[src/rtl/pipe_hazard_ctrl_if.sv]
// Bundle of D/E/M hazard inputs and stall/flush/MDU outputs for pipe_hazard_ctrl.
// master = pipeline side driving the hazard inputs, slave = the controller.
interface pipe_hazard_ctrl_if #(
  parameter int CNT_W = 4
);
  logic [4:0]       rs_D;
  logic [4:0]       rt_D;
  logic [1:0]       tuse_rs_D;
  logic [1:0]       tuse_rt_D;
  logic [4:0]       waddr_E;
  logic [1:0]       tnew_E;
  logic [4:0]       waddr_M;
  logic [1:0]       tnew_M;
  logic             md_start_E;
  logic             md_is_div_E;
  logic             md_use_D;
  logic             stall_F;
  logic             stall_D;
  logic             flush_E;
  logic             md_busy;
  logic [CNT_W-1:0] md_count;
  logic [31:0]      stall_cycles;

  modport master (
    output rs_D, rt_D, tuse_rs_D, tuse_rt_D, waddr_E, tnew_E, waddr_M, tnew_M,
    output md_start_E, md_is_div_E, md_use_D,
    input  stall_F, stall_D, flush_E, md_busy, md_count, stall_cycles
  );

  modport slave (
    input  rs_D, rt_D, tuse_rs_D, tuse_rt_D, waddr_E, tnew_E, waddr_M, tnew_M,
    input  md_start_E, md_is_div_E, md_use_D,
    output stall_F, stall_D, flush_E, md_busy, md_count, stall_cycles
  );
endinterface

[src/rtl/pipe_hazard_ctrl.sv]
// Stall/flush controller for the 5-stage pipeline with the MDU busy countdown.
// Optional stall-cycle counter enabled by defining HAZARD_STALL_CNT_EN.
module pipe_hazard_ctrl #(
  parameter int MULT_CYCLES = 5,
  parameter int DIV_CYCLES  = 10,
  parameter int CNT_W       = 4
) (
  input  logic              i_clk,
  input  logic              i_reset,
  pipe_hazard_ctrl_if.slave bus
);

  localparam int CNT_MAX = (1 << CNT_W) - 1;
  localparam logic [CNT_W-1:0] MULT_LD = CNT_W'(MULT_CYCLES);
  localparam logic [CNT_W-1:0] DIV_LD  = CNT_W'(DIV_CYCLES);

  initial begin
    if (MULT_CYCLES < 1 || MULT_CYCLES > CNT_MAX)
      $error("pipe_hazard_ctrl: MULT_CYCLES=%0d does not fit CNT_W=%0d", MULT_CYCLES, CNT_W);
    if (DIV_CYCLES < 1 || DIV_CYCLES > CNT_MAX)
      $error("pipe_hazard_ctrl: DIV_CYCLES=%0d does not fit CNT_W=%0d", DIV_CYCLES, CNT_W);
  end

  logic [CNT_W-1:0] r_md_count;
  logic             w_md_busy;
  logic             w_rs_haz;
  logic             w_rt_haz;
  logic             w_md_haz;
  logic             w_stall;

  assign w_md_busy = (r_md_count != {CNT_W{1'b0}});

  // Register 0 is never a producer, so a zero source address cannot hazard.
  assign w_rs_haz = (bus.rs_D != 5'd0) &&
                    (((bus.rs_D == bus.waddr_E) && (bus.tuse_rs_D < bus.tnew_E)) ||
                     ((bus.rs_D == bus.waddr_M) && (bus.tuse_rs_D < bus.tnew_M)));
  assign w_rt_haz = (bus.rt_D != 5'd0) &&
                    (((bus.rt_D == bus.waddr_E) && (bus.tuse_rt_D < bus.tnew_E)) ||
                     ((bus.rt_D == bus.waddr_M) && (bus.tuse_rt_D < bus.tnew_M)));
  assign w_md_haz = bus.md_use_D & (w_md_busy | bus.md_start_E);
  assign w_stall  = w_rs_haz | w_rt_haz | w_md_haz;

  assign bus.stall_F  = w_stall & ~i_reset;
  assign bus.stall_D  = w_stall & ~i_reset;
  assign bus.flush_E  = w_stall & ~i_reset;
  assign bus.md_busy  = w_md_busy;
  assign bus.md_count = r_md_count;

  // A start while busy is ignored: no reload, no extension.
  always_ff @(posedge i_clk) begin
    if (i_reset) begin
      r_md_count <= {CNT_W{1'b0}};
    end else if (bus.md_start_E && !w_md_busy) begin
      r_md_count <= bus.md_is_div_E ? DIV_LD : MULT_LD;
    end else if (w_md_busy) begin
      r_md_count <= r_md_count - {{(CNT_W-1){1'b0}}, 1'b1};
    end else begin
      r_md_count <= r_md_count;
    end
  end

`ifdef HAZARD_STALL_CNT_EN
  logic [31:0] r_stall_cycles;

  // Free-running stall counter, wraps naturally at 32 bits.
  always_ff @(posedge i_clk) begin
    if (i_reset) begin
      r_stall_cycles <= 32'h0;
    end else if (w_stall) begin
      r_stall_cycles <= r_stall_cycles + 32'h1;
    end else begin
      r_stall_cycles <= r_stall_cycles;
    end
  end

  assign bus.stall_cycles = r_stall_cycles;
`else
  assign bus.stall_cycles = 32'h0;
`endif

endmodule

[src/flat_wrapper.sv]
// flat-port wrapper written by rule: the top's interface ports become plain ports
module pipe_hazard_ctrl_flat 
#(
  parameter int MULT_CYCLES = 5,
  parameter int DIV_CYCLES  = 10,
  parameter int CNT_W       = 4
)
  (i_clk, i_reset, bus_rs_D, bus_rt_D, bus_tuse_rs_D, bus_tuse_rt_D, bus_waddr_E, bus_tnew_E, bus_waddr_M, bus_tnew_M, bus_md_start_E, bus_md_is_div_E, bus_md_use_D, bus_stall_F, bus_stall_D, bus_flush_E, bus_md_busy, bus_md_count, bus_stall_cycles);
  pipe_hazard_ctrl_if #(.CNT_W(CNT_W)) bus_i ();
  input  logic i_clk;
  input  logic i_reset;
  input wire logic [$bits(bus_i.rs_D)-1:0] bus_rs_D;
  input wire logic [$bits(bus_i.rt_D)-1:0] bus_rt_D;
  input wire logic [$bits(bus_i.tuse_rs_D)-1:0] bus_tuse_rs_D;
  input wire logic [$bits(bus_i.tuse_rt_D)-1:0] bus_tuse_rt_D;
  input wire logic [$bits(bus_i.waddr_E)-1:0] bus_waddr_E;
  input wire logic [$bits(bus_i.tnew_E)-1:0] bus_tnew_E;
  input wire logic [$bits(bus_i.waddr_M)-1:0] bus_waddr_M;
  input wire logic [$bits(bus_i.tnew_M)-1:0] bus_tnew_M;
  input wire logic [$bits(bus_i.md_start_E)-1:0] bus_md_start_E;
  input wire logic [$bits(bus_i.md_is_div_E)-1:0] bus_md_is_div_E;
  input wire logic [$bits(bus_i.md_use_D)-1:0] bus_md_use_D;
  output wire logic [$bits(bus_i.stall_F)-1:0] bus_stall_F;
  output wire logic [$bits(bus_i.stall_D)-1:0] bus_stall_D;
  output wire logic [$bits(bus_i.flush_E)-1:0] bus_flush_E;
  output wire logic [$bits(bus_i.md_busy)-1:0] bus_md_busy;
  output wire logic [$bits(bus_i.md_count)-1:0] bus_md_count;
  output wire logic [$bits(bus_i.stall_cycles)-1:0] bus_stall_cycles;
  assign bus_i.rs_D = bus_rs_D;
  assign bus_i.rt_D = bus_rt_D;
  assign bus_i.tuse_rs_D = bus_tuse_rs_D;
  assign bus_i.tuse_rt_D = bus_tuse_rt_D;
  assign bus_i.waddr_E = bus_waddr_E;
  assign bus_i.tnew_E = bus_tnew_E;
  assign bus_i.waddr_M = bus_waddr_M;
  assign bus_i.tnew_M = bus_tnew_M;
  assign bus_i.md_start_E = bus_md_start_E;
  assign bus_i.md_is_div_E = bus_md_is_div_E;
  assign bus_i.md_use_D = bus_md_use_D;
  assign bus_stall_F = bus_i.stall_F;
  assign bus_stall_D = bus_i.stall_D;
  assign bus_flush_E = bus_i.flush_E;
  assign bus_md_busy = bus_i.md_busy;
  assign bus_md_count = bus_i.md_count;
  assign bus_stall_cycles = bus_i.stall_cycles;
  pipe_hazard_ctrl #(.MULT_CYCLES(MULT_CYCLES), .DIV_CYCLES(DIV_CYCLES), .CNT_W(CNT_W)) u_core (.i_clk(i_clk), .i_reset(i_reset), .bus(bus_i));
endmodule
[config.mk]
export PLATFORM = asap7
export DESIGN_NAME = pipe_hazard_ctrl_flat
export DESIGN_NICKNAME = d
export VERILOG_FILES = /design/src/rtl/pipe_hazard_ctrl_if.sv /design/src/rtl/pipe_hazard_ctrl.sv /design/src/flat_wrapper.sv
export SDC_FILE = /design/constraint.sdc
export NUM_CORES = 1
export LEC_CHECK = 0
export BUFFER_PORTS_ARGS = -buffer_cell BUFx3_ASAP7_75t_R
export CAP_MARGIN = 20
export CELL_PAD_IN_SITES_DETAIL_PLACEMENT = 1
export CELL_PAD_IN_SITES_GLOBAL_PLACEMENT = 1
export CORE_MARGIN = 2
export CORE_UTILIZATION = 27
export CORNER = BC
export DETAILED_ROUTE_END_ITERATION = 6
export HOLD_SLACK_MARGIN = 15.0
export PLACE_DENSITY = 0.89
export SLEW_MARGIN = 20
export SYNTH_ARGS = -nofsm -noshare
export SYNTH_HDL_FRONTEND = slang
export SYNTH_SLANG_ARGS = --single-unit
[constraint.sdc]
# times in ps, capacitances in fF
create_clock -name i_clk -period 175 [get_ports i_clk]
set_input_delay 8.75 -clock i_clk [delete_from_list [all_inputs] [get_ports i_clk]]
set_output_delay 8.75 -clock i_clk [all_outputs]
set_load 10 [all_outputs]
==> results of run 1 <==
==> worst max-delay path, stage by stage, from the launching register on <==
cell      delay, ps
DFFHQNx1         40
AND3x4           24
NAND2x2           6
OA211x2          22
OR3x2            30
BUFx6f           19
==> cells by family (layout without fill, tap and decap cells) <==
logic type | Yosys count | after routing
AOI/OAI and AO/OA | 18 | 18
xor gates and xnor gates | 17 | 17
buffers and inverters | 49 | 67
DFF | 4 | 4
other | 1 | 32
and+or+nand+nor | 20 | 20
==> stage by stage <==
stage               instance area [µm²]  hold WS [ps]  std cells  setup TNS (ps)
floorplan                          12.8          15.5        140           -20.6
global placement                   15.0          29.4        192               0
detailed placement                 15.0          29.9        192               0
CTS                                16.1          24.4        203           -8.47
global route                       16.2          25.5        204           -22.2
finish                             16.2          25.4        204           -8.56
==> what timing repair did <==
action / in CTS / in global routing
setup endpoints to repair: 3 / 3
hold buffers: 3 / 0
gates resized for setup: 6 / 0
endpoints found under the hold margin: 2 / 0
setup buffers: 5 / 1
pin swaps: 3 / 4
==> cell usage in the layout (no fill, tap or decap) <==
cell | netlist | layout
BUFx3 | 0 | 43
TIELOx1 | 1 | 32
XNOR2x2 | 16 | 16
INVx1 | 14 | 14
BUFx2 | 34 | 6
AND2x2 | 5 | 5
OA21x2 | 4 | 4
AND3x1 | 5 | 4
AND4x1 | 4 | 4
AO21x1 | 4 | 4
DFFHQNx1 | 4 | 4
OA211x2 | 3 | 3
AO22x1 | 3 | 3
BUFx6f | 0 | 3
OR5x1 | 2 | 2
AND3x4 | 0 | 1
NAND2x2 | 0 | 1
INVx2 | 1 | 1
OA222x2 | 1 | 1
AOI22x1 | 1 | 1
XOR2x1 | 1 | 1
AO221x1 | 1 | 1
OA22x2 | 1 | 1
AND5x1 | 1 | 1
OR3x2 | 1 | 1
NOR2x1 | 1 | 1
==> per-layer routing <==
metal	GRT usage [%]	up-vias	wire length, µm
M6	0	0	0
M4	3.89	37	61
M7	0	-	0
M1	-	396	-
M5	2.23	0	36
M3	7.85	88	161
M2	6.48	455	115
==> worst max path at each step <==
stage,start,cells after the start,slack [ps],endpoint
after floorplan,u_core.bus.md_count[2],5,-10,bus_stall_D
after global placement,bus_rs_D[0],8,16,bus_flush_E
after detailed placement,u_core.bus.md_count[0],5,14,bus_flush_E
after CTS,u_core.bus.md_count[1],5,-3,bus_flush_E
after global routing,u_core.bus.md_count[0],5,-8,bus_stall_F
final,u_core.bus.md_count[1],5,-3,bus_stall_F
==> final cells by class <==
cell class / count / area [µm²] / area share, %
Multi-Input combinational cell: 55 / 6.94 / 43.0
Timing Repair Buffer: 49 / 4.42 / 27.3
Tie cell: 32 / 1.40 / 8.66
Tap cell: 46 / 1.34 / 8.30
Sequential cell: 4 / 1.17 / 7.22
Inverter: 15 / 0.671 / 4.15
Clock buffer: 3 / 0.219 / 1.35
==> power by group <==
group	switching, mW	leakage [nW]	internal, mW
sequential	0.0110	0.645	0.0585
clock	0.0136	0.130	0.0225
combinational	0.227	9.28	0.182
==> impl_results.md, run 1 <==
- Synth Cell Area: 11.1 µm²
- Cells after Synth: 109
- First-pass GRT wire length: 561 µm
- Max-capacitance violation count: 0
- Final Hold Fails: 0
- Unrepaired setup endpoints after global routing: yes
- TritonCTS sink count: 4
- Row count: 23
- Post-synth cell types: 23
- Slew HR: 87.8%
- Pwr Total: 514 µW
- Top-count cell post-synth: BUFx2
- Die W: 10.4 µm
- Drt pass-1 iters: 4
- Die Y: 10.4 µm
- Sequential share of the synthesized area: 10.5%
- Drt drc: 0
- Hold_sp: bus_md_is_div_E
- Placed wire-length estimate: 348 µm
- WP data required: 166 ps
- Worst Path Arrival: 169 ps
- IO Pins: 73
- CP max FO: 3
- Wire length per cell: 1.83 µm
- Post-synthesis xor/xnor area fraction: 24.6%
- Status: finished with violations
- GPL Wtd Cong: 0.517
- Crit path launch type: flip-flop
- Peak VDD IR: 0.00706 V
- Clock slew at reported path FFs: 7 ps
- Ys async rst share: 0%
- Pre-CTS WS: 14.4 ps
- Ranking of synthesized cells by area: XNOR2x2, BUFx2, DFFHQNx1, INVx1, AND2x2
- Biggest area consumer among synthesized cells: XNOR2x2
- CTS max path bufs: 2
- CP Capture Type: primary output
- Critical path type: reg2out
- Worst r2r src: u_core.bus.md_count[2]
- Vias in the first global route: 1053
- R2r endpoint: u_core.bus.md_count[1]
- Worst Tran Pin Value: 39.2 ps
- Achievable frequency: 5.62 GHz
- Worst-Skew Late Latency: 25 ps
- Synth Register Bits: 4
- Hold Path Depth: 4
- Reg2Reg Setup Slack: 24 ps
- H-tree Lvls: 1
- Overall Global Routing Usage: 4.12%
- Leak pwr: 10.1 nW
- Final worst slack: -2.96 ps
- Diodes inserted: 0
- Starting density of the core: 28.4%
- Max Slew Vio Count: 0
- Largest family of logic cells by synthesized area: buffers and inverters
- Top post-synthesis cells by count: BUFx2, XNOR2x2, INVx1, AND2x2, AND3x1
- Layout Nets: 193
- Share of cells above drive strength 1: 54.4%
- Mapped Avg Cell Area: 0.102 µm²
- Violated checks: setup timing
- TritonCTS buffer count: 3
- Util after Layout: 41.2%
- Final Skew: 0.679 ps
- Largest net degree at the start of global routing: 7
- Post-synthesis simple-gate area fraction: 17.2%
- Detailed Route WL: 374 µm
- Ys Warns: 1
- Max reg flops: 4
- Clock root cell: BUFx2
- Power Dens Cells: 31800 mW/mm²
- Post-synthesis adder-cell area fraction: 0%
- Final period utilization: 102%
- HP Class: in2reg
- Die area: 109 µm²
- Worst-case reg-to-reg path depth: 6
- Vias per cell: 4.78
- Finish-stage setup viols: 3
- Min-Delay Endpoint: u_core.bus.md_count[3]
- CORE AREA: 39.2 µm²
- CTS tree: built
- Post-route ant nets: 0
- GRT overflow: 0
- Compound-Gate Fraction of Synth Area: 19.0%
- Top FF cell, synth: DFFHQNx1
- IO buf count: 40
- Minimum clock period: 178 ps
- Synth top area share: 23.1%
- Vias post-DR: 976
- Detailed Route Iter0 Violations: 14
- Layout area overhead: 45.2%
- Fillers: 286
Note: power is estimated with default switching activity, not from simulation.
==> run 2, diff against run 1 <==
--- a/config.mk
+++ b/config.mk
@@ -5,16 +5,19 @@
 export SDC_FILE = /design/constraint.sdc
 export NUM_CORES = 1
 export LEC_CHECK = 0
+export ABC_AREA = 1
 export BUFFER_PORTS_ARGS = -buffer_cell BUFx3_ASAP7_75t_R
 export CAP_MARGIN = 20
 export CELL_PAD_IN_SITES_DETAIL_PLACEMENT = 1
 export CELL_PAD_IN_SITES_GLOBAL_PLACEMENT = 1
 export CORE_MARGIN = 2
-export CORE_UTILIZATION = 27
+export CORE_UTILIZATION = 29
 export CORNER = BC
 export DETAILED_ROUTE_END_ITERATION = 6
+export GPL_TIMING_DRIVEN = 0
 export HOLD_SLACK_MARGIN = 15.0
 export PLACE_DENSITY = 0.89
+export RECOVER_POWER = 50
 export SLEW_MARGIN = 20
 export SYNTH_ARGS = -nofsm -noshare
 export SYNTH_HDL_FRONTEND = slang
==> run 2 against run 1 <==
Net effect:
- the flow still finishes with violations (setup timing)
- area after synthesis grew 17%
- largest power group unchanged
- critical path depth grew 5
- critical path type unchanged
- global-route usage grew 0.16 points
==> impl_results.md, run 2 <==
- R2r endpoint: u_core.bus.md_count[0]
- CP Capture Type: primary output
- Top-count cell post-synth: BUFx2
- Commonest non-fill, non-tap cell in the layout: BUFx3
- Starting density of the core: 30.2%
- Synth Cell Area: 13.0 µm²
- IO buf count: 40
- Placed wire-length estimate: 367 µm
- Leak pwr: 14.2 nW
- Share of cells above drive strength 1: 58.1%
- CORE AREA: 43.0 µm²
- Clock slew at reported path FFs: 7 ps
- Drt pass-1 iters: 2
- Worst-case reg-to-reg path depth: 9
- Ys Warns: 1
- Detailed Route Iter0 Violations: 21
- Minimum clock period: 202 ps
- Critical path type: reg2out
- TritonCTS buffer count: 3
- H-tree Lvls: 1
- Layout area overhead: 61.8%
- Pre-CTS WS: -18.3 ps
- TritonCTS sink count: 4
- Final worst slack: -27.0 ps
- Top FF cell, synth: DFFHQNx1
- Post-route ant nets: 0
- Hold Path Depth: 4
- Vias per cell: 4.43
- Detailed Route WL: 393 µm
- Drt drc: 0
- Final Hold Fails: 0
- Top post-synthesis cells by count: BUFx2, INVx1, NOR2x1, XNOR2x2, NAND2x1
- Ys async rst share: 0%
- CTS max path bufs: 2
- Fillers: 351
- Finish-stage setup viols: 4
- Power Dens Cells: 29600 mW/mm²
- Pwr Total: 623 µW
- Die area: 114 µm²
- Worst Tran Pin Value: 35.2 ps
- Diodes inserted: 0
- Row count: 24
- Vias in the first global route: 1202
- IO Pins: 73
- Synth top area share: 19.1%
- Final period utilization: 115%
- Reg2Reg Setup Slack: -3 ps
- Max reg flops: 4
- CTS tree: built
- Overall Global Routing Usage: 4.28%
- Die W: 10.7 µm
- Max Slew Vio Count: 0
- Slew HR: 89.0%
- Commonest cells after routing, fill and taps aside: BUFx3, BUFx2, TIELOx1
- Status: finished with violations
- GPL Wtd Cong: 0.529
- Worst-Skew Late Latency: 25 ps
- Peak VDD IR: 0.00380 V
- Crit path launch type: flip-flop
- Worst Path Arrival: 193 ps
- Biggest area consumer among synthesized cells: BUFx2
- Mapped Avg Cell Area: 0.105 µm²
- GRT overflow: 0
- Achievable frequency: 4.95 GHz
- Hold_sp: bus_md_start_E
- Synth Register Bits: 4
- Min-Delay Endpoint: u_core.bus.md_count[3]
- Max-capacitance violation count: 0
- Final Skew: 0.931 ps
- Die Y: 10.7 µm
- # placed instances: 243
- HP Class: in2reg
- Worst hold margin: 19.0 ps
- CP max FO: 3
- Worst r2r src: u_core.bus.md_count[1]
- WP data required: 166 ps
- Clock root cell: BUFx2
- First-pass GRT wire length: 602 µm
- Post-synth cell types: 28
- Violated checks: setup timing
- Wire length per cell: 1.52 µm
- Largest net degree at the start of global routing: 5
- Sequential share of the synthesized area: 8.97%
- Layout Nets: 245
- Cells after Synth: 124
- Layout Cells excl Fill: 258
- Vias post-DR: 1142
- Unrepaired setup endpoints after global routing: yes
- Ranking of synthesized cells by area: BUFx2, XNOR2x2, DFFHQNx1, XOR2x2, NOR2x1
==> run 2: cell count changes in the layout (fill, tap and decap cells not counted), moves of 4 or more <==
cell     previous run  this run
NAND2x1             0        10
NOR2x1              1        12
XNOR2x2            16        11
BUFx2               6        41
AND4x1              4         0
XOR2x2              0         7
==> run 2: report_power, final <==
part | internal (mW) | switching [mW] | total (mW) | leakage [nW]
registers | 0.0611 | 0.0172 | 0.0782 | 0.645
logic | 0.217 | 0.291 | 0.508 | 13.4
clock network | 0.0225 | 0.0135 | 0.0360 | 0.130
==> run 2: final cells by class <==
class                           count  area [µm²]  area share [%]
Buffer                             34        2.62            12.5
Clock buffer                        3       0.219            1.04
Inverter                           15       0.787            3.74
Multi-Input combinational cell     70        8.60            40.9
Sequential cell                     4        1.17            5.54
Tap cell                           48        1.40            6.65
Tie cell                           32        1.40            6.65
Timing Repair Buffer               52        4.84            23.0
==> run 2: kinds of logic (layout without fill, tap and decap cells) <==
| group | count (synthesis) | count (layout) | synth area share, % |
|---|---|---|---|
| DFF | 4 | 4 | 8.97 |
| other | 1 | 32 | 0.336 |
| and+or+nand+nor | 39 | 39 | 30.8 |
| xor gates and xnor gates | 18 | 18 | 22.2 |
| AOI/OAI and AO/OA | 13 | 13 | 12.7 |
| buffers and inverters | 49 | 104 | 25.0 |
==> run 2: worst max-delay path, stage by stage, from the launching register on <==
cell,delay [ps]
DFFHQNx1,42
NAND2x2,16
NOR2x2,12
NAND2x2,12
NOR2x2,9
INVx2,7
AND2x4,14
AOI21x1,7
AOI21x1,16
BUFx6f,16
BUFx12f,13
==> run 2: routing by layer <==
metal	wire length, µm	global-route usage (%)	vias to the layer above
M1	-	-	493
M2	122	6.76	526
M3	161	8.05	88
M4	77	4.66	35
M5	31	1.73	0
M6	0	0	0
M7	0	0	-
==> run 2: metrics by stage <==
stage	area [µm²]	util, %	setup TNS (ps)
after global placement	19.4	45.1	-38.8
after CTS	20.8	48.4	-74.1
after floorplan	14.5	-	-95.6
final	21.0	48.9	-79.6
after detailed placement	19.4	45.1	-45.0
after global routing	21.0	48.9	-110
==> run 2: how the worst max path moves through the flow <==
stage | depth (start not counted) | end | from | slack, ps
4_1_cts | 10 | bus_stall_F | u_core.bus.md_count[0] | -26
2_1_floorplan | 9 | bus_stall_D | u_core.bus.md_count[2] | -41
3_5_place_dp | 10 | bus_stall_F | u_core.bus.md_count[0] | -18
3_3_place_gp | 10 | bus_stall_F | u_core.bus.md_count[0] | -16
5_1_grt | 10 | bus_stall_F | u_core.bus.md_count[1] | -35
6_report | 10 | bus_stall_F | u_core.bus.md_count[1] | -27
==> run 2: timing repair <==
action / CTS / global route
resized for setup: 7 / 3
setup endpoints to repair: 3 / 3
setup buffers: 5 / 2
pin swaps: 5 / 2
hold buffers: 5 / 0
endpoints found under the hold margin: 4 / 0
